<file path="src/rtl/uart_tx_fifo_pkg.sv">
// Shared definitions for the buffered UART transmitter: serializer state
// encoding and 8N1 frame constants.
package uart_tx_fifo_pkg;

    typedef enum logic [1:0] {
        IDLE  = 2'd0,
        START = 2'd1,
        DATA  = 2'd2,
        STOP  = 2'd3
    } tx_state_t;

    localparam int DATA_BITS = 8;
    localparam int BIT_IDX_W = $clog2(DATA_BITS);
    localparam logic [BIT_IDX_W-1:0] LAST_BIT = BIT_IDX_W'(DATA_BITS - 1);

    localparam logic START_LEVEL = 1'b0;
    localparam logic STOP_LEVEL  = 1'b1;
    localparam logic IDLE_LEVEL  = 1'b1;

    typedef logic [DATA_BITS-1:0] data_t;

endpackage

</file>
<file path="src/rtl/uart_tx_fifo_if.sv">
// Byte write port of the UART transmitter: push request, data and the
// registered FIFO status flags.
interface uart_tx_fifo_if;
    import uart_tx_fifo_pkg::*;

    logic  wr_en;
    data_t wr_data;
    logic  full;
    logic  empty;

    modport master (output wr_en, output wr_data, input  full, input  empty);
    modport slave  (input  wr_en, input  wr_data, output full, output empty);

endinterface

</file>
<file path="src/rtl/uart_tx_fifo_fifo.sv">
// Synchronous FIFO of 2^ADDR_W words with registered full/empty flags;
// pushes while full are dropped silently.
module fifo_sync #(
    parameter int ADDR_W = 3,
    parameter int WIDTH  = 8
) (
    input  logic             clk,
    input  logic             reset,
    input  logic             push,
    input  logic             pop,
    input  logic [WIDTH-1:0] wr_data,
    output logic [WIDTH-1:0] rd_data,
    output logic             full,
    output logic             empty
);

    localparam int DEPTH = 1 << ADDR_W;

    logic [WIDTH-1:0]  mem [DEPTH];
    logic [ADDR_W-1:0] wr_ptr;
    logic [ADDR_W-1:0] rd_ptr;
    logic [ADDR_W:0]   count;
    logic [ADDR_W:0]   count_next;
    logic              do_push;
    logic              do_pop;

    // A push is refused on the registered full flag, even when a pop frees a slot on the same edge.
    assign do_push = push && !full;
    assign do_pop  = pop && !empty;

    // NOTE: every variable written here gets a default first, so no latch can be inferred.
    always_comb begin
        count_next = count;
        unique case ({do_push, do_pop})
            2'b10:   count_next = count + 1'b1;
            2'b01:   count_next = count - 1'b1;
            default: count_next = count;
        endcase
    end

    // NOTE: state registers use non-blocking assignments so every flop samples pre-edge values.
    always_ff @(posedge clk or posedge reset) begin
        if (reset) begin
            wr_ptr <= '0;
            rd_ptr <= '0;
            count  <= '0;
            full   <= 1'b0;
            empty  <= 1'b1;
        end else begin
            if (do_push) wr_ptr <= wr_ptr + 1'b1;
            if (do_pop)  rd_ptr <= rd_ptr + 1'b1;
            count <= count_next;
            full  <= (count_next == (ADDR_W+1)'(DEPTH));
            empty <= (count_next == '0);
        end
    end

    // NOTE: the storage array has no reset; the pointers alone define which words are valid.
    always_ff @(posedge clk) begin
        if (do_push) mem[wr_ptr] <= wr_data;
    end

    assign rd_data = mem[rd_ptr];

endmodule

</file>
<file path="src/rtl/uart_tx_fifo.sv">
// Buffered 8N1 UART transmitter: bytes written through the port are queued
// in a FIFO and serialized at CLK_FREQ/BAUD clocks per bit.
module uart_tx_fifo
    import uart_tx_fifo_pkg::*;
#(
    parameter int CLK_FREQ = 100_000_000,
    parameter int BAUD     = 9600,
    parameter int ADDR_W   = 3
) (
    input  logic           clk,
    input  logic           reset,
    uart_tx_fifo_if.slave  wr,
    output logic           tx,
    output logic           tx_busy,
    output logic           tx_done
);

    localparam int DIV   = CLK_FREQ / BAUD;
    localparam int CNT_W = (DIV > 1) ? $clog2(DIV) : 1;
    localparam logic [CNT_W-1:0] BIT_END = CNT_W'(DIV - 1);

    tx_state_t             state;
    tx_state_t             state_next;
    logic [CNT_W-1:0]      baud_cnt;
    logic [CNT_W-1:0]      baud_cnt_next;
    logic [BIT_IDX_W-1:0]  bit_idx;
    logic [BIT_IDX_W-1:0]  bit_idx_next;
    data_t                 shift;
    data_t                 shift_next;
    logic                  tx_next;
    logic                  bit_end;
    logic                  pop;
    data_t                 rd_data;
    logic                  fifo_full;
    logic                  fifo_empty;

    fifo_sync #(
        .ADDR_W (ADDR_W),
        .WIDTH  (DATA_BITS)
    ) u_fifo (
        .clk     (clk),
        .reset   (reset),
        .push    (wr.wr_en),
        .pop     (pop),
        .wr_data (wr.wr_data),
        .rd_data (rd_data),
        .full    (fifo_full),
        .empty   (fifo_empty)
    );

    assign wr.full  = fifo_full;
    assign wr.empty = fifo_empty;
    assign bit_end  = (baud_cnt == BIT_END);
    assign tx_busy  = (state != IDLE);

    always_ff @(posedge clk or posedge reset) begin
        if (reset) begin
            state    <= IDLE;
            baud_cnt <= '0;
            bit_idx  <= '0;
            shift    <= '0;
            tx       <= IDLE_LEVEL;
        end else begin
            state    <= state_next;
            baud_cnt <= baud_cnt_next;
            bit_idx  <= bit_idx_next;
            shift    <= shift_next;
            tx       <= tx_next;
        end
    end

    // tx is registered from tx_next, so each line level appears one edge after its decision.
    always_comb begin
        state_next    = state;
        baud_cnt_next = baud_cnt + 1'b1;
        bit_idx_next  = bit_idx;
        shift_next    = shift;
        tx_next       = tx;
        pop           = 1'b0;
        tx_done       = 1'b0;

        unique case (state)
            IDLE: begin
                baud_cnt_next = '0;
                if (!fifo_empty) begin
                    state_next = START;
                    pop        = 1'b1;
                    shift_next = rd_data;
                    tx_next    = START_LEVEL;
                end
            end
            START: begin
                if (bit_end) begin
                    state_next    = DATA;
                    baud_cnt_next = '0;
                    bit_idx_next  = '0;
                    tx_next       = shift[0];
                    shift_next    = shift >> 1;
                end
            end
            DATA: begin
                if (bit_end) begin
                    baud_cnt_next = '0;
                    if (bit_idx == LAST_BIT) begin
                        state_next = STOP;
                        tx_next    = STOP_LEVEL;
                    end else begin
                        bit_idx_next = bit_idx + 1'b1;
                        tx_next      = shift[0];
                        shift_next   = shift >> 1;
                    end
                end
            end
            STOP: begin
                if (bit_end) begin
                    state_next    = IDLE;
                    baud_cnt_next = '0;
                    tx_done       = 1'b1;
                end
            end
            default: begin
                state_next    = IDLE;
                baud_cnt_next = '0;
                tx_next       = IDLE_LEVEL;
            end
        endcase
    end

endmodule

</file>
<file path="src/flat_wrapper.sv">
// flat-port wrapper written by rule: the top's interface ports become plain ports
module uart_tx_fifo_flat import uart_tx_fifo_pkg::*;
#(
    parameter int CLK_FREQ = 100_000_000,
    parameter int BAUD     = 9600,
    parameter int ADDR_W   = 3
)
  (clk, reset, tx, tx_busy, tx_done, wr_wr_en, wr_wr_data, wr_full, wr_empty);
  uart_tx_fifo_if wr_i ();
  input  logic clk;
  input  logic reset;
  output logic tx;
  output logic tx_busy;
  output logic tx_done;
  input wire logic [$bits(wr_i.wr_en)-1:0] wr_wr_en;
  input wire logic [$bits(wr_i.wr_data)-1:0] wr_wr_data;
  output wire logic [$bits(wr_i.full)-1:0] wr_full;
  output wire logic [$bits(wr_i.empty)-1:0] wr_empty;
  assign wr_i.wr_en = wr_wr_en;
  assign wr_i.wr_data = wr_wr_data;
  assign wr_full = wr_i.full;
  assign wr_empty = wr_i.empty;
  uart_tx_fifo #(.CLK_FREQ(CLK_FREQ), .BAUD(BAUD), .ADDR_W(ADDR_W)) u_core (.clk(clk), .reset(reset), .wr(wr_i), .tx(tx), .tx_busy(tx_busy), .tx_done(tx_done));
endmodule
</file>
<file path="config.mk">
export PLATFORM = asap7
export DESIGN_NAME = uart_tx_fifo_flat
export DESIGN_NICKNAME = d
export VERILOG_FILES = /design/src/rtl/uart_tx_fifo_pkg.sv /design/src/rtl/uart_tx_fifo_if.sv /design/src/rtl/uart_tx_fifo_fifo.sv /design/src/rtl/uart_tx_fifo.sv /design/src/flat_wrapper.sv
export SDC_FILE = /design/constraint.sdc
export NUM_CORES = 1
export LEC_CHECK = 0
export BUFFER_PORTS_ARGS = -buffer_cell BUFx4_ASAP7_75t_R
export CAP_MARGIN = 25
export CELL_PAD_IN_SITES_DETAIL_PLACEMENT = 1
export CELL_PAD_IN_SITES_GLOBAL_PLACEMENT = 1
export CORE_MARGIN = 1
export CORE_UTILIZATION = 45
export CORNER = BC
export DETAILED_ROUTE_END_ITERATION = 6
export PLACE_DENSITY = 0.72
export SLEW_MARGIN = 25
export SYNTH_ARGS = -nofsm -noshare
export SYNTH_HDL_FRONTEND = slang
export SYNTH_HIERARCHICAL = 1
export SYNTH_MINIMUM_KEEP_SIZE = 0
export SYNTH_SLANG_ARGS = --single-unit
</file>
<file path="constraint.sdc">
# times in ps, capacitances in fF
create_clock -name clk -period 370 [get_ports clk]
set_clock_uncertainty 20 [all_clocks]
set_input_delay 0 -clock clk [delete_from_list [all_inputs] [get_ports clk]]
set_output_delay 0 -clock clk [all_outputs]
set_load 0.5 [all_outputs]
</file>
<file path="asap7_excerpts/config.mk">
# From asap7/config.mk (excerpt)
# A value set with ?= is a default, which the design's own settings replace.
export DONT_USE_CELLS          = *x1p*_ASAP7* *xp*_ASAP7*
export DONT_USE_CELLS          += SDF* ICG*
export IO_PLACER_H             ?= M4
export IO_PLACER_V             ?= M5
export MIN_ROUTING_LAYER       ?= M2
export MIN_CLK_ROUTING_LAYER   ?= M4
export MAX_ROUTING_LAYER       ?= M7
</file>
<file path="asap7_excerpts/tech.lef">
# From asap7/lef/asap7_tech_1x_201209.lef (excerpt)
LAYER M1
  TYPE ROUTING ;
  DIRECTION VERTICAL ;
  PITCH 0.036 ;
  WIDTH 0.018 ;
END M1
LAYER M2
  TYPE ROUTING ;
  DIRECTION HORIZONTAL ;
  WIDTH 0.018 ;
  PITCH 0.045 0.036 ;
END M2
LAYER M3
  TYPE ROUTING ;
  DIRECTION VERTICAL ;
  PITCH 0.036 ;
  WIDTH 0.018 ;
END M3
LAYER M4
  TYPE ROUTING ;
  DIRECTION HORIZONTAL ;
  PITCH 0.048 ;
  WIDTH 0.024 ;
END M4
LAYER M5
  TYPE ROUTING ;
  DIRECTION VERTICAL ;
  PITCH 0.048 ;
  WIDTH 0.024 ;
END M5
LAYER M6
  TYPE ROUTING ;
  DIRECTION HORIZONTAL ;
  PITCH 0.064 ;
  WIDTH 0.032 ;
END M6
LAYER M7
  TYPE ROUTING ;
  DIRECTION VERTICAL ;
  PITCH 0.064 ;
  WIDTH 0.032 ;
  TYPE ROUTING ;
  DIRECTION VERTICAL ;
END M7
# From asap7/lef/asap7sc7p5t_28_R_1x_220121a.lef (excerpt)
SITE asap7sc7p5t
  CLASS CORE ;
  SIZE 0.054 BY 0.270 ;
END asap7sc7p5t
</file>
<file path="asap7_excerpts/setRC.tcl">
# From asap7/setRC.tcl (excerpt)
# Resistance in kohm and capacitance in fF, per um of wire. Final timing uses extracted values instead.
set_layer_rc -layer M2 -resistance 4.62311E-02 -capacitance 1.84542E-01
set_layer_rc -layer M3 -resistance 3.63251E-02 -capacitance 1.53955E-01
set_layer_rc -layer M4 -resistance 2.03083E-02 -capacitance 1.89434E-01
set_layer_rc -layer M5 -resistance 1.93005E-02 -capacitance 1.71593E-01
set_layer_rc -layer M6 -resistance 1.18619E-02 -capacitance 1.76146E-01
set_layer_rc -layer M7 -resistance 1.25311E-02 -capacitance 1.47030E-01
set_wire_rc -signal -resistance 3.23151E-02 -capacitance 1.73323E-01
set_wire_rc -clock -resistance 5.13971E-02 -capacitance 1.44549E-01
</file>
<file path="asap7_excerpts/cells.lib">
/* Excerpt of the cell library that the flow read, with its values unchanged. Cells: for some kinds
   of gate, the type with the most total area after synthesis (run 1). It also covers part of the
   worst setup path after synthesis (run 1). Some of that path's arcs have their delay table, in
   full. Of an arc's conditions, only those that set its delay on the path are kept. Further tables
   are examples, with their first few index points only. All files have the units and conditions of
   the first. Other cells, attributes and tables are omitted. */
/* asap7/lib/NLDM/asap7sc7p5t_AO_RVT_FF_nldm_211120.lib.gz */
library (asap7sc7p5t_AO_RVT_FF_nldm_211120) {
  delay_model : table_lookup;
  capacitive_load_unit (1,ff);
  leakage_power_unit : "1pW";
  time_unit : "1ps";
  voltage_unit : "1V";
  input_threshold_pct_fall : 50;
  input_threshold_pct_rise : 50;
  nom_temperature : 0;
  nom_voltage : 0.77;
  output_threshold_pct_fall : 50;
  output_threshold_pct_rise : 50;
  slew_lower_threshold_pct_fall : 10;
  slew_lower_threshold_pct_rise : 10;
  slew_upper_threshold_pct_fall : 90;
  slew_upper_threshold_pct_rise : 90;
  operating_conditions (PVT_0P77V_0C) {
    process : 1;
    temperature : 0;
    voltage : 0.77;
  }
  lu_table_template (delay_template_7x7_x1) {
    variable_1 : input_net_transition;
    variable_2 : total_output_net_capacitance;
  }
  cell (AO21x1_ASAP7_75t_R) {
    area : 0.08748;
    leakage_power () {
      value : 82.0151;
    }
    pin (Y) {
      direction : output;
      function : "(A1 * A2) + (B)";
      timing () {
        related_pin : "B";
        timing_sense : positive_unate;
        timing_type : combinational;
        when : "(!A1 * A2)";
        cell_fall (delay_template_7x7_x1) {
          index_1 ("5, 10, 20, 40, 80, 160, 320");
          index_2 ("0.72, 1.44, 2.88, 5.76, 11.52, 23.04, 46.08");
          values ( \
            "14.9859, 17.1689, 20.9613, 27.8794, 41.2786, 67.9014, 121.083", \
            "16.1007, 18.2854, 22.0666, 28.9953, 42.4014, 69.0261, 122.209", \
            "18.1893, 20.3957, 24.1997, 31.1317, 44.5267, 71.1549, 124.335", \
            "21.4145, 23.7052, 27.5874, 34.5734, 48.0512, 74.688, 127.859", \
            "26.231, 28.6314, 32.6428, 39.769, 53.2913, 80.0352, 133.199", \
            "33.7709, 36.3984, 40.5847, 47.8101, 61.3779, 88.0961, 141.433", \
            "45.2899, 48.1824, 52.787, 60.49, 74.245, 101.124, 154.347" \
          );
        }
      }
    }
    pin (A1) {
      direction : input;
      capacitance : 0.620008;
    }
    pin (A2) {
      direction : input;
      capacitance : 0.634173;
    }
    pin (B) {
      direction : input;
      capacitance : 0.634463;
    }
  }
}
/* asap7/lib/NLDM/asap7sc7p5t_OA_RVT_FF_nldm_211120.lib.gz */
library (asap7sc7p5t_OA_RVT_FF_nldm_211120) {
  cell (OA21x2_ASAP7_75t_R) {
    area : 0.10206;
    leakage_power () {
      value : 118.393;
    }
    pin (Y) {
      direction : output;
      function : "(A1 * B) + (A2 * B)";
    }
    pin (A1) {
      direction : input;
      capacitance : 0.618357;
    }
    pin (A2) {
      direction : input;
      capacitance : 0.64849;
    }
    pin (B) {
      direction : input;
      capacitance : 0.636321;
    }
  }
}
/* asap7/lib/NLDM/asap7sc7p5t_SIMPLE_RVT_FF_nldm_211120.lib.gz */
library (asap7sc7p5t_SIMPLE_RVT_FF_nldm_250407) {
  lu_table_template (delay_template_7x7) {
    variable_1 : input_net_transition;
    variable_2 : total_output_net_capacitance;
  }
  power_lut_template (power_template_7x7) {
    variable_1 : input_transition_time;
    variable_2 : total_output_net_capacitance;
  }
  cell (NAND2x1_ASAP7_75t_R) {
    area : 0.08748;
    cell_leakage_power : 73.0228;
    leakage_power () {
      value : 73.0228;
    }
    pin (Y) {
      direction : output;
      function : "(!A) + (!B)";
      internal_power () {
        related_pin : "B";
        rise_power (power_template_7x7) {
          index_1 ("5, 10, 20");
          index_2 ("0.72, 1.44, 2.88");
          values ( \
            "0.258992, 0.283162, 0.305277", \
            "0.236216, 0.257186, 0.281577", \
            "0.228164, 0.240709, 0.257539" \
          );
        }
      }
    }
    pin (A) {
      direction : input;
      capacitance : 1.07898;
    }
    pin (B) {
      direction : input;
      capacitance : 1.08055;
    }
  }
  cell (NOR2x1_ASAP7_75t_R) {
    area : 0.08748;
    cell_leakage_power : 45.8729;
    leakage_power () {
      value : 45.8729;
    }
    pin (Y) {
      direction : output;
      function : "(!A * !B)";
      timing () {
        related_pin : "B";
        timing_sense : negative_unate;
        timing_type : combinational;
        cell_rise (delay_template_7x7) {
          index_1 ("5, 10, 20, 40, 80, 160, 320");
          index_2 ("0.72, 1.44, 2.88, 5.76, 11.52, 23.04, 46.08");
          values ( \
            "5.97304, 7.93538, 11.7201, 19.1487, 33.8854, 63.3077, 122.093", \
            "7.35075, 9.4301, 13.2457, 20.7021, 35.4657, 64.9064, 123.721", \
            "9.11875, 11.9025, 16.3684, 23.8618, 38.6546, 68.128, 126.977", \
            "11.4874, 15.1058, 20.9371, 30.0901, 45.1159, 74.5354, 133.43", \
            "14.5919, 19.3293, 27.0275, 39.0425, 57.5385, 87.6138, 146.398", \
            "18.7822, 24.9336, 34.8863, 50.7146, 75.1764, 112.421, 172.605", \
            "24.3169, 32.3296, 45.2711, 65.9873, 98.0907, 147.468, 222.148" \
          );
        }
      }
    }
    pin (A) {
      direction : input;
      capacitance : 1.08944;
    }
    pin (B) {
      direction : input;
      capacitance : 1.10419;
    }
  }
}
/* asap7/lib/NLDM/asap7sc7p5t_SEQ_RVT_FF_nldm_220123.lib */
library (asap7sc7p5t_SEQ_RVT_FF_nldm_220123) {
  power_lut_template (passive_power_template_7x1) {
    variable_1 : input_transition_time;
  }
  cell (DFFHQNx1_ASAP7_75t_R) {
    area : 0.2916;
    leakage_power () {
      value : 150.698;
    }
    pin (QN) {
      direction : output;
      function : "IQN";
    }
    pin (CLK) {
      direction : input;
      capacitance : 0.52201;
      internal_power () {
        when : "(!D * !QN)";
        fall_power (passive_power_template_7x1) {
          index_1 ("5, 10");
          values ( \
            "0.729938, 0.724046" \
          );
        }
      }
    }
    pin (D) {
      direction : input;
      capacitance : 0.62135;
    }
    ff (IQN,IQNN) {
      clocked_on : "CLK";
      next_state : "!D";
    }
  }
}
</file>
* Yosys cells after proc, flatten, opt, wreduce, memory -nomap -nowiden
Memory sizes are Yosys's and may differ from the RTL's.
Cells that the tools add are included.
** Operators by class
- Add/subtract/negate cells :: 6
- Multipliers :: 0
- Div/mod/pow operators :: 0
- Order comparisons :: 0
- Equality and inequality tests :: 14
- Shift operators :: 0
- Mux-type cells :: 29
- Bitwise gates (word level) :: 0
- Reduce and logical (&&, ||, !) cells :: 14
** Operator list (count)
- $mux 8 :: 4
- $pmux 14 s2 :: 1
- $pmux 8 s3 :: 1
- $add 14x1->14 const B :: 1
- $eq 14x14->1 const B :: 1
- $mux 14 :: 1
- $mux 1 :: 10
- $mux 2 :: 5
- $reduce_and 5->1 :: 2
- $add 3x1->3 const B :: 3
- $mux 3 :: 3
- $ne 2x1->1 const B :: 4
- $pmux 2 s4 :: 1
- $pmux 4 s2 :: 1
- $reduce_and 4->1 :: 2
- $eq 2x2->1 const B :: 3
- $pmux 3 s2 :: 1
- $add 4x1->4 const B :: 1
- $eq 2x1->1 const B :: 2
- $eq 4x4->1 const B :: 1
- $logic_not 4->1 :: 1
- $ne 2x2->1 const B :: 2
- $reduce_bool 2->1 :: 2
- $sub 4x1->4 const B :: 1
- other kinds (7) :: 9
** Word-level totals
- Flip-flop bits (word level) :: 40
- Latch bits :: 0
- Bits in writable memories :: 64
- Bits in read-only memories :: 0
- Input port bits :: 11
- Output and inout port bits :: 5
- Memories kept :: 1
** Memory list
- u_core.u_fifo.mem :: words 8, bits a word 8, rd ports 1, clocked after memory_dff 0, write ports 1, RTL line uart_tx_fifo_fifo.sv:19 : logic [WIDTH-1:0] mem [DEPTH];

* Logic depth before layout (Yosys ltp)
Gate-level depths: netlist (run 1).
- Depth in word-level cells :: 6
- Depth in mapped cells :: 11
- Gate-level depth less buffers :: 10

* By module
The synthesis (run 1) kept the hierarchy.
** By module, submodules not included
- fifo_sync :: times used 1, cells an instance 403, area an instance 53.946 um^2, seq. area each 23.211 um^2
- uart_tx_fifo :: times used 1, cells an instance 167, area an instance 23.795 um^2, seq. area each 10.614 um^2

* Worst setup path after synthesis (run 1)
OpenSTA, ideal clock, no wires.
- Path type :: register to register
- Start :: reg u_core.state[1]
- End :: reg u_core.u_fifo.full
- Library setup time :: 15.1 ps
- Arrival :: 250.7 ps
- Required time :: 334.9 ps
- Path slack :: 84.2 ps
- Stages on the path, launching flop included :: 12
- Period minus slack after synthesis :: 285.8 ps
- Cells stage by stage :: DFFASRHQNx1 > BUFx4f > NAND2x1 > NOR2x1 > NAND2x2 > NOR2x2 > FAx1 > INVx1 > OR4x2 > AND4x2 > AO21x1 > NOR2x1
** On the way
- Word-level cells in the longest chain between the ends :: 6
** Ends and longest elaborated chain
- start, declared :: RTL line uart_tx_fifo.sv:22 : tx_state_t state;
- start signal, assigned :: RTL line uart_tx_fifo.sv:64 : state <= state_next;
- $logic_not 2->1 (*) :: RTL line uart_tx_fifo.sv:82 : unique case (state)
- $mux 1 (*) :: RTL line uart_tx_fifo.sv:82
- named net u_core.pop :: RTL line uart_tx_fifo.sv:32 : logic pop;
- $logic_and 1x1->1 (*) :: RTL line uart_tx_fifo_fifo.sv:29 : assign do_pop = pop && !empty;
- $eq 2x1->1 or $eq 2x2->1 (tied branches) :: RTL line uart_tx_fifo_fifo.sv:34 : unique case ({do_push, do_pop})
- $pmux 4 s2 (*) :: RTL line uart_tx_fifo_fifo.sv:34
- named net u_core.u_fifo.count_next[2] :: RTL line uart_tx_fifo_fifo.sv:23 : logic [ADDR_W:0] count_next;
- $eq 4x4->1 (*) :: RTL line uart_tx_fifo_fifo.sv:53 : full <= (count_next == (ADDR_W+1)'(DEPTH));
- end signal, assigned :: RTL line uart_tx_fifo_fifo.sv:53
- end, declared :: RTL line uart_tx_fifo_fifo.sv:13 : output logic full,
Mark *: on every way through the listed nets, which the timed path passes. The rest lies on a longest branch.
A chain may end at the register's enable or synchronous reset.

* Final worst setup path (run 1)
- Start :: reg u_core.u_fifo.empty
- End :: reg u_core.u_fifo.full
** On the way
- Word-level cells in the longest chain between the ends :: 6
** Ends and longest elaborated chain
- start, declared :: RTL line uart_tx_fifo_fifo.sv:14 : output logic empty
- start signal, assigned :: RTL line uart_tx_fifo_fifo.sv:54 : empty <= (count_next == '0);
- $mux 1 (*) :: RTL line uart_tx_fifo.sv:85 : if (!fifo_empty) begin
- $mux 1 (*) :: RTL line uart_tx_fifo.sv:82
- named net u_core.pop :: RTL line uart_tx_fifo.sv:32
- $logic_and 1x1->1 (*) :: RTL line uart_tx_fifo_fifo.sv:29
- $eq 2x1->1 or $eq 2x2->1 (tied branches) :: RTL line uart_tx_fifo_fifo.sv:34
- $pmux 4 s2 (*) :: RTL line uart_tx_fifo_fifo.sv:34
- named net u_core.u_fifo.count_next[2] :: RTL line uart_tx_fifo_fifo.sv:23
- $eq 4x4->1 (*) :: RTL line uart_tx_fifo_fifo.sv:53
Marked as above.

* The excerpt's cells in the synthesized netlist (run 1)
** Cells by type
- DFFHQNx1 :: count 64, total area 18.662 um^2
- NAND2x1 :: count 72, total area 6.299 um^2
- OA21x2 :: count 44, total area 4.491 um^2
- AO21x1 :: count 51, total area 4.461 um^2
- NOR2x1 :: count 44, total area 3.849 um^2
- other types (37) :: count 295, total area 39.978 um^2
- total :: count 570, total area 77.741 um^2

* Worst setup path after synthesis (run 1), arc by arc
OpenSTA, ideal clock, no wires.
** Start of the path
- Path type :: register to register
- Clock arrival at the launching flip-flop :: 0.0 ps
** Arc by arc
- DFFASRHQNx1 :: pins CLK to QN, edge in and out rise to fall, input transition 0.0 ps, fanout 2, load 2.16 fF, arc delay 42.1 ps, arrival at the output 42.1 ps
- BUFx4f :: pins A to Y, edge in and out fall to fall, input transition 23.0 ps, fanout 10, load 7.22 fF, arc delay 21.4 ps, arrival at the output 63.5 ps
- NAND2x1 :: pins B to Y, edge in and out fall to rise, input transition 12.7 ps, fanout 5, load 3.92 fF, arc delay 17.6 ps, arrival at the output 81.1 ps
- NOR2x1 :: pins B to Y, edge in and out rise to fall, input transition 28.6 ps, fanout 5, load 5.05 fF, arc delay 23.2 ps, arrival at the output 104.3 ps
- NAND2x2 :: pins B to Y, edge in and out fall to rise, input transition 32.9 ps, fanout 7, load 7.00 fF, arc delay 22.9 ps, arrival at the output 127.2 ps
- NOR2x2 :: pins A to Y, edge in and out rise to fall, input transition 31.3 ps, fanout 2, load 2.17 fF, arc delay 13.8 ps, arrival at the output 141.0 ps
- FAx1 :: pins CI to CON, edge in and out fall to rise, input transition 15.0 ps, fanout 3, load 2.57 fF, arc delay 26.3 ps, arrival at the output 167.3 ps
- INVx1 :: pins A to Y, edge in and out rise to fall, input transition 45.3 ps, fanout 1, load 0.61 fF, arc delay 9.1 ps, arrival at the output 176.4 ps
- OR4x2 :: pins B to Y, edge in and out fall to fall, input transition 11.9 ps, fanout 1, load 0.60 fF, arc delay 29.3 ps, arrival at the output 205.7 ps
- AND4x2 :: pins B to Y, edge in and out fall to fall, input transition 9.7 ps, fanout 2, load 1.25 fF, arc delay 14.0 ps, arrival at the output 219.7 ps
- AO21x1 :: pins B to Y, edge in and out fall to fall, input transition 6.4 ps, fanout 2, load 3.32 fF, arc delay 22.3 ps, arrival at the output 242.1 ps
- NOR2x1 :: pins B to Y, edge in and out fall to rise, input transition 19.3 ps, fanout 1, load 0.62 fF, arc delay 8.6 ps, arrival at the output 250.7 ps
** End of the path
- Arrival :: 250.7 ps
- Required time :: 334.9 ps
- Path slack :: 84.2 ps

==> flow_summary.toml, run 1 <==
[run_status]
status = "complete, no violations"

[clocking]
post-cts-setup-buffers = 0
h-tree-depth = 3
insertion_delay_ps = 50
cts_tree = "built"
cts-root-buf = "BUFx4"
cts.sinks = 104
cts_buffers = 9
clock_path_buffers = 2
clk_pin_slew_ps = 24
cts_hold_buf = 48
post_cts_resized = 0

[route]
viasPerCell = 6.671
wire_per_inst_um = 1.918
vias = 5030
drc = 0
wl_m3_um = 767
ant_nets = 0
m4WireLength_um = 48
wl_mm = 1.446
drt_iter0_drc = 64
drt-m2-wl_um = 604
drtPass1Iterations = 3

[pwr]
clock_power_share = 0.169
swShare = 0.3139
power_uw = 1633
combPwrFrac = 0.363
leakage_uw = 0.05017
power_density_mw_per_mm2 = 19040
ir_drop_uv = 4392
p_switching_uw = 512.7
power_frac_seq = 0.469
p_int_uw = 1120

[synthesis]
synth_fa_ha_area_frac = 0.002626
ys_warn_count = 34
ys_types = 42
syn_area_um2 = 77.74
synth_xor_area_frac = 0.02476
syn-instance-count = 570
synthTopCellsByArea = "DFFHQNx1 24%, DFFASRHQNx1 20%, NAND2x1 8.1%"
async_flop_share = 0.3846
synth_top_area_cell = "DFFHQNx1"
synth-simple-area-share = 0.2494
synth_seq_cells = 104
ys.flop_type = "DFFHQNx1"
synth_compound_area_frac = 0.2027
post-synth-top-count-cell = "NAND2x1"
synth_comb_area_leader = "simple AND/OR/NAND/NOR gates"
synth_common_cells = "72 x NAND2x1, 64 x DFFHQNx1, 53 x INVx1"
avgSynthCellArea_um2 = 0.1364
synth_top_cell_area_share = 0.2401
synth-seq-area-share = 0.4351

[timing]
timing.setup.tns_ps = 0
grt_setup_unrepaired = "no"
max_slew_margin = 0.4534
fin_crit_sh = 0.8118
max_clock_freq_mhz = 3329
worstMarginPinSlew_ps = 174.9
fin_ws_ps = 69.64
finalHoldViolCount = 0
post-route-min-period_ps = 300.4
hold_ws_ps = 3.836
setup_viol = 0
maxSlewViolCount = 0

[grt]
grt_overflow = 0
grt_max_degree = 44
grt_pass1_wl_mm = 2.354
grt_pass1_vias = 5011
track_usage = 0.07928

[floorplanning]
fp.dieH_um = 15.14
core_area_um2 = 169.4
io_pins = 16
std_cell_rows = 48
fp.dieArea_um2 = 229.3
initial_utilization = 0.4590
die_w_um = 15.14

[placed_design]
placement.io_buffers = 15
gp_congestion = 0.5680
dp.final_hpwl_um = 946.1
dpl_worst_slack_ps = 71.14

[finish]
drive_above_1_share = 0.3298
seq_area_um2 = 33.83
nNetsFinal = 665
syn_to_final_growth_pct = 10.33
antenna_cells = 0
fillers = 1151
multiInputGateArea_um2 = 37.28

[worst_setup_path]
cp.required_ps = 389
critPathArrivalTime_ps = 319
crit_path_end_kind = "register"
criticalPathCategory = "reg -> reg"
cp_max_fo = 7
crit_path_start_kind = "register"

[run]
drv_cap = 0

[min_path]
worst_hold_path_type = "in -> reg"
worst max-delay path, cell delays in order (launching register included):
cell and delay (ps):
DFFASRHQNx1 58, INVx1 26, NOR2x1 28, NAND2x2 25
NOR2x2 15, FAx1 28, INVx1 9, OR4x2 30
AND4x2 15, AO21x1 23, NOR2x1 9
path summary, 6_finish.rpt:
check	startpoint	endpoint	slack, ps	cells after the start
max in group asynchronous	reset	u_core/tx	231	7
worst max-delay path	u_core/u_fifo/empty	u_core/u_fifo/full	70	10
min in group asynchronous	reset	u_core/u_fifo/count[1]	12	8
worst min-delay path	wr_wr_en	u_core/u_fifo/count[2]	4	6
worst min register to register	u_core/shift[1]	u_core/shift[1]	19	1
worst max register to register	u_core/u_fifo/empty	u_core/u_fifo/full	70	10
metrics by stage:
step                cell area, µm²  utilization  instances
floorplan                    79.40            -        608
global placement             80.13       0.4731        689
detailed placement           80.13       0.4731        689
CTS                          85.70       0.5060        753
global route                 85.77       0.5065        754
finish                       85.77       0.5065        754
area by class of cell:
cell class                 count  area share
clock inverter                 3    0.002890
multi-input combinational    374      0.4346
timing repair buffer          69     0.06527
inverter                      55     0.02856
sequential                   104      0.3944
tap                           96     0.03264
tie                           40     0.02040
clock buffer                  13     0.02125
metal layers:
metal  global-route usage  part of all wire
M4                0.01403             0.033
M2                 0.1732              0.42
M3                 0.1749              0.53
M7                      0                 0
M5                0.02002             0.018
M6                      0                 0
power by group through the flow:
stage	logic (µW)	registers (µW)	clock network, µW
after floorplan	546	770	0
after global placement	550	778	0
after detailed placement	559	781	0
after CTS	592	766	281
after global routing	620	775	292
final	592	765	276
state kept, by name, indices dropped and copies added (netlist names):
name,count
u_core/u_fifo/mem,64
u_core/tx,1
u_core/u_fifo/empty,1
u_core/baud_cnt,14
u_core/state,2
u_core/u_fifo/wr_ptr,3
u_core/u_fifo/full,1
u_core/shift,8
u_core/u_fifo/rd_ptr,3
u_core/bit_idx,3
u_core/u_fifo/count,4
cells by family (layout without fill, tap and decap cells):
logic type | count (synthesis) | count (layout)
other | 2 | 40
DFF | 104 | 104
xor gates and xnor gates | 12 | 12
and+or+nand+nor | 210 | 210
adders and majority gates | 1 | 1
AOI/OAI and AO/OA | 151 | 151
buffers and inverters | 90 | 140
cells in the final DEF, fill, tap and decap left out, types with 4 or more instances in the layout:
cell type	count
AND2x2	13
AND3x1	15
AND4x2	5
AO21x1	51
AOI21x1	5
AOI22x1	7
BUFx2	49
BUFx3	4
BUFx4	24
DFFASRHQNx1	40
DFFHQNx1	64
INVx1	53
NAND2x1	72
NOR2x1	44
OA211x2	27
OA21x2	44
OAI21x1	12
OR2x2	14
OR3x1	21
OR4x1	9
OR5x1	4
TIEHIx1	40
XNOR2x2	8
XOR2x2	4
Power figures use the tool's default switching activity.
==> inputs of run 2 (changes only) <==
--- a/config.mk
+++ b/config.mk
@@ -13,7 +13,7 @@
 export CORE_UTILIZATION = 45
 export CORNER = BC
 export DETAILED_ROUTE_END_ITERATION = 6
-export PLACE_DENSITY = 0.72
+export PLACE_DENSITY = 0.75
 export SLEW_MARGIN = 25
 export SYNTH_ARGS = -nofsm -noshare
 export SYNTH_HDL_FRONTEND = slang
==> constraint.sdc (replaced) <==
# times in ps, capacitances in fF
create_clock -name clk -period 270 [get_ports clk]
set_clock_uncertainty 20 [all_clocks]
set_input_delay 0 -clock clk [delete_from_list [all_inputs] [get_ports clk]]
set_output_delay 0 -clock clk [all_outputs]
set_load 0.5 [all_outputs]
==> run 2 against run 1 <==
Power is 40% higher; cell area is 1.9% higher; critical endpoint is now u_core/shift[7]; flip-flop and latch count stayed put; sequential power is 37% higher; highest routed layer unchanged; clock-buffer cell count is 2 lower; critical path depth is 5 lower; global-route usage is 0.055 points higher; sequential share of layout area is 0.74 points lower.
==> flow_summary.toml, run 2 (same netlist as run 1, synthesis figures left out) <==
[run_status]
status = "complete, no violations"

[pwr]
combPwrFrac = 0.360
leakage_uw = 0.05215
swShare = 0.3167
p_int_uw = 1560
p_switching_uw = 723.0
power_frac_seq = 0.459
clock_power_share = 0.181
ir_drop_uv = 6069
power_uw = 2283
power_density_mw_per_mm2 = 26120

[finish]
fillers = 1133
final_common_cell = "NAND2x1"
nNetsFinal = 677
finalNonFillerCells = 766
syn_to_final_growth_pct = 12.43
largest_register_ffs = 64
reg_top3 = "u_core/u_fifo/mem: 64 flops, u_core/baud_cnt: 14 flops, u_core/shift: 8 flops"
final_core_util = 0.5161
drive_above_1_share = 0.3478
most-common-layout-cells = "71 x NAND2x1, 64 x DFFHQNx1, 52 x INVx1, 50 x BUFx2, 50 x AO21x1"
antenna_cells = 0
max_flop_register = "u_core/u_fifo/mem"

[placed_design]
dp.final_hpwl_um = 969
place_inst = 699
placement.io_buffers = 15
gp_congestion = 0.6061

[clocking]
cts.sinks = 104
cts_tree = "built"
h-tree-depth = 3
cts_buffers = 9
insertion_delay_ps = 52
clk_pin_slew_ps = 27
clock_path_buffers = 2
cts-root-buf = "BUFx4"

[worst_setup_path]
criticalPathCategory = "reg -> reg"
worstPathCellList = "OR4x1, OR5x1, OR2x2, AO21x1, AO22x1"
slowest_delay_ps = 55
crit_path_start_kind = "register"
cp.required_ps = 296
cp_slowest_cell = "DFFASRHQNx1"
cp_max_fo = 8
critPathArrivalTime_ps = 286
crit_path_end_kind = "register"

[grt]
track_usage = 0.07983
grt_max_degree = 29
grt_pass1_wl_mm = 2.374
grt_pass1_vias = 5019
grt_overflow = 0

[floorplanning]
fp.dieH_um = 15.14
fp.dieArea_um2 = 229.3
initial_utilization = 0.4590
std_cell_rows = 48
io_pins = 16
die_w_um = 15.14
core_area_um2 = 169.4

[min_path]
worst_hold_path_type = "in -> reg"

[timing]
post-route-min-period_ps = 260.1
max_slew_margin = 0.6241
timing.setup.tns_ps = 0
finalHoldViolCount = 0
hold_ws_ps = 1.431
fin_crit_sh = 0.9633
maxSlewViolCount = 0
setup_viol = 0
worstMarginPinSlew_ps = 120.3
grt_setup_unrepaired = "no"
max_clock_freq_mhz = 3845

[route]
viasPerCell = 6.709
top_layer_used = "M5"
drt_iter0_drc = 127
wl_m3_um = 745
m4WireLength_um = 56
drt-m2-wl_um = 606
drc = 0
wire_per_inst_um = 1.877
ant_nets = 0
drtPass1Iterations = 4
vias = 5139
wl_mm = 1.438

[run]
drv_cap = 0
==> run 2: area by class of cell <==
type | count | area (µm²) | area share
clock buffers | 11 | 1.793 | 0.02052
multi-input cells | 374 | 37.41 | 0.4280
well taps | 96 | 2.799 | 0.03203
inverters | 55 | 2.464 | 0.02819
repair buffers | 81 | 6.634 | 0.07590
tie cells | 40 | 1.750 | 0.02002
flip-flops and latches | 104 | 33.83 | 0.3870
clock inverters | 5 | 0.7290 | 0.008340
==> run 2: power by group through the flow <==
stage / Combinational, µW / Clock [µW] / Sequential [µW]
after floorplan: 748 / 0 / 1060
after global placement: 764 / 0 / 1070
after detailed placement: 774 / 0 / 1070
after CTS: 823 / 419 / 1050
after global routing: 863 / 434 / 1060
final: 821 / 414 / 1050
==> run 2: worst max-delay path: cells and delay by family, from the launching register on <==
family,cells,cell delay [ps]
AND/OR/NAND/NOR,3,104
AO/OA/AOI/OAI,2,74
flip-flops,1,55
==> run 2: through the flow <==
step | instance area, µm² | setup WS (ps)
after global routing | 87.41 | 1.963
final | 87.41 | 9.919
after global placement | 81.15 | 14.14
after floorplan | 79.58 | 1.799
after CTS | 87.32 | 5.057
after detailed placement | 81.15 | 8.664
==> run 2: worst paths after layout <==
check | cells after the start | to | start | slack [ps]
hold / removal | 6 | u_core/u_fifo/mem[2][2] | wr_wr_data[2] | 1
setup reg to reg | 5 | u_core/shift[7] | u_core/baud_cnt[1] | 10
max in group asynchronous | 8 | u_core/tx | reset | 176
min in group asynchronous | 8 | u_core/u_fifo/count[0] | reset | 13
setup / recovery | 5 | u_core/shift[7] | u_core/baud_cnt[1] | 10
hold reg to reg | 1 | u_core/shift[3] | u_core/shift[3] | 19
==> run 2: per-layer routing <==
metal,track usage,up-vias
M7,0,-
M6,0,0
M5,0.02290,0
M4,0.01369,22
M3,0.1690,147
M2,0.1809,2928
M1,-,2042
==> run 2: repair_timing <==
action	4_1_cts	5_1_grt
endpoints found under the hold margin	112	0
resized for setup	0	0
endpoints found under the setup margin	0	2
hold buffers	50	0
setup buffers	0	1
==> inputs of run 3 (changes only) <==
--- a/config.mk
+++ b/config.mk
@@ -5,6 +5,7 @@
 export SDC_FILE = /design/constraint.sdc
 export NUM_CORES = 1
 export LEC_CHECK = 0
+export ABC_AREA = 1
 export BUFFER_PORTS_ARGS = -buffer_cell BUFx4_ASAP7_75t_R
 export CAP_MARGIN = 25
 export CELL_PAD_IN_SITES_DETAIL_PLACEMENT = 1
==> run 3 against run 2 <==
Cell area increased by 2.1%; global-route usage increased by 0.46 points; first-iteration DRC count down 31%; non-clock buffer count up 9; worst hold slack better by 1.9 ps; worst setup slack worse by 5.5 ps; register-to-register slack lost 5 ps; flip-flop and latch count is the same; power is 3.6% lower; via count rose by 0.51%; critical path type unchanged.
==> flow_summary.toml, run 3 <==
[finish]
reg_top3 = "u_core/u_fifo/mem: 64 flops, u_core/baud_cnt: 14 flops, u_core/shift: 8 flops"
seq_area_um2 = 33.83
finalNonFillerCells = 800
multiInputGateArea_um2 = 39.10
largest_register_ffs = 64
nNetsFinal = 712
drive_above_1_share = 0.2315
most-common-layout-cells = "139 x AO21x1, 97 x NOR2x1, 64 x DFFHQNx1, 54 x NAND2x1, 52 x BUFx2"
syn_to_final_growth_pct = 13.29
fillers = 1200
antenna_cells = 0
final_common_cell = "AO21x1"
final_area_um2 = 89.23
max_flop_register = "u_core/u_fifo/mem"

[floorplanning]
initial_utilization = 0.4612
core_area_um2 = 170.8
std_cell_rows = 48
fp.dieH_um = 15.23
io_pins = 16
fp.dieArea_um2 = 231.9
die_w_um = 15.23

[worst_setup_path]
crit_path_end_kind = "register"
path_buf_inv = 3
slowest_delay_ps = 53
rrSetupSlack_ps = 4
cp_max_fo = 4
cp.required_ps = 289
worstPathCellList = "INVx1, INVx1, AND3x1, NAND2x2, INVx2, AND2x4, FAx1, XNOR2x2, OA21x2, OAI21x1, NAND2x2, NOR2x2"
cp_slowest_cell = "DFFASRHQNx1"
cp_top_family = "simple AND/OR/NAND/NOR gates"
crit_path_start_kind = "register"
criticalPathCategory = "reg -> reg"
critPathArrivalTime_ps = 285

[pwr]
ir_drop_uv = 5491
swShare = 0.3243
power_density_mw_per_mm2 = 24680
combPwrFrac = 0.350
p_switching_uw = 714.1
power_frac_seq = 0.486
clock_power_share = 0.164
p_int_uw = 1488
leakage_uw = 0.05233

[grt]
grt_max_degree = 35
grt_overflow = 0
grt_pass1_wl_mm = 2.517
track_usage = 0.08447
grt_pass1_vias = 5231

[synthesis]
syn_area_um2 = 78.76
ys.flop_type = "DFFHQNx1"
synth_common_cells = "139 x AO21x1, 97 x NOR2x1, 64 x DFFHQNx1"
ys_warn_count = 34
synth_top_area_cell = "DFFHQNx1"
synthTopCellsByArea = "DFFHQNx1 24%, DFFASRHQNx1 19%, AO21x1 15%"
synth_seq_cells = 104
async_flop_share = 0.3846
synth_top_cell_area_share = 0.2369
synth-seq-area-share = 0.4295
syn-instance-count = 591
post-synth-top-count-cell = "AO21x1"
ys_types = 30
avgSynthCellArea_um2 = 0.1333

[route]
wire_per_inst_um = 1.919
viasPerCell = 6.456
drtPass1Iterations = 4
drc = 0
wl_mm = 1.535
vias = 5165
drt_iter0_drc = 87
ant_nets = 0

[placed_design]
dp.final_hpwl_um = 980.6
placement.io_buffers = 15
placed_cell_area_um2 = 82.83
place_inst = 727
gp_congestion = 0.5464

[timing]
max_clock_freq_mhz = 3766
fin_crit_sh = 0.9835
finalHoldViolCount = 0
post-route-min-period_ps = 265.5
setup_viol = 0
max_slew_margin = 0.6931
worstMarginPinSlew_ps = 98.20
maxSlewViolCount = 0

[clocking]
cts-root-buf = "BUFx4"
cts_buffers = 9
h-tree-depth = 3
cts.sinks = 104
clock_path_buffers = 2
clk_pin_slew_ps = 24
cts_tree = "built"
insertion_delay_ps = 52

[min_path]
worst_hold_path_type = "in -> reg"

[run_status]
status = "complete, no violations"

[run]
drv_cap = 0
run 3: power by group through the flow:
stage          clock, µW  combinational [µW]  sequential, µW
2_1_floorplan          0                 678            1070
3_3_place_gp           0                 699            1080
3_5_place_dp           0                 711            1090
4_1_cts              365                 763            1070
5_1_grt              382                 808            1080
6_report             362                 771            1070
run 3: path summary, 6_finish.rpt:
check,startpoint,endpoint,cells past startpoint
hold / removal,wr_wr_data[4],u_core/u_fifo/mem[2][4],6
max in group asynchronous,reset,u_core/tx,8
min in group asynchronous,reset,u_core/u_fifo/count[0],8
hold reg to reg,u_core/shift[7],u_core/shift[7],1
setup reg to reg,u_core/u_fifo/empty,u_core/u_fifo/full,12
setup / recovery,u_core/u_fifo/empty,u_core/u_fifo/full,12
run 3: timing repair:
action                                  4_1_cts  5_1_grt
endpoints found under the setup margin        0        2
endpoints found under the hold margin       113        0
hold buffers                                 52        0
gates resized for setup                       0        0
setup buffers                                 0        6
run 3: through the flow:
stage	hold WS, ps	worst slack, ps	util	total power [µW]	setup TNS [ps]
6_report	3.335	4.464	0.5225	2202	0
3_3_place_gp	3.509	10.69	0.4851	1783	0
4_1_cts	1.148	4.049	0.5195	2198	0
2_1_floorplan	-18.48	3.875	-	1751	0
3_5_place_dp	4.245	5.599	0.4851	1801	0
5_1_grt	2.261	-4.687	0.5225	2272	-9.240
run 3: layout make-up:
class,instances,area share
Sequential cell,104,0.3791
Timing Repair Buffer,90,0.08219
Tie cell,40,0.01961
Clock inverter,4,0.006863
Clock buffer,11,0.01650
Tap cell,96,0.03137
Multi-Input combinational cell,403,0.4382
Inverter,52,0.02614
run 3: cells by family (layout without fill, tap and decap cells):
logic type | Yosys count | after routing | share of synthesized area
buf+inv | 82 | 157 | 0.07294
compound gates | 180 | 180 | 0.2116
fa+ha+maj | 1 | 1 | 0.002592
other cells | 2 | 40 | 0.001111
simple gates | 207 | 207 | 0.2516
flops | 104 | 104 | 0.4295
xor+xnor | 15 | 15 | 0.03073
run 3: worst register-to-register path: stages (launching register included):
cell	delay (ps)
DFFASRHQNx1	53
INVx1	17
INVx1	8
AND3x1	17
NAND2x2	16
INVx2	11
AND2x4	19
FAx1	18
XNOR2x2	30
OA21x2	14
OAI21x1	15
NAND2x2	12
NOR2x2	8
run 3: layer usage:
layer | track usage | part of all wire | wire length (µm) | up-vias
M6 | 0 | 0 | 0 | 0
M5 | 0.01841 | 0.016 | 24 | 0
M2 | 0.1780 | 0.39 | 600 | 2922
M7 | 0 | 0 | 0 | -
M4 | 0.01889 | 0.042 | 64 | 23
M3 | 0.1914 | 0.55 | 845 | 135
M1 | - | - | - | 2085
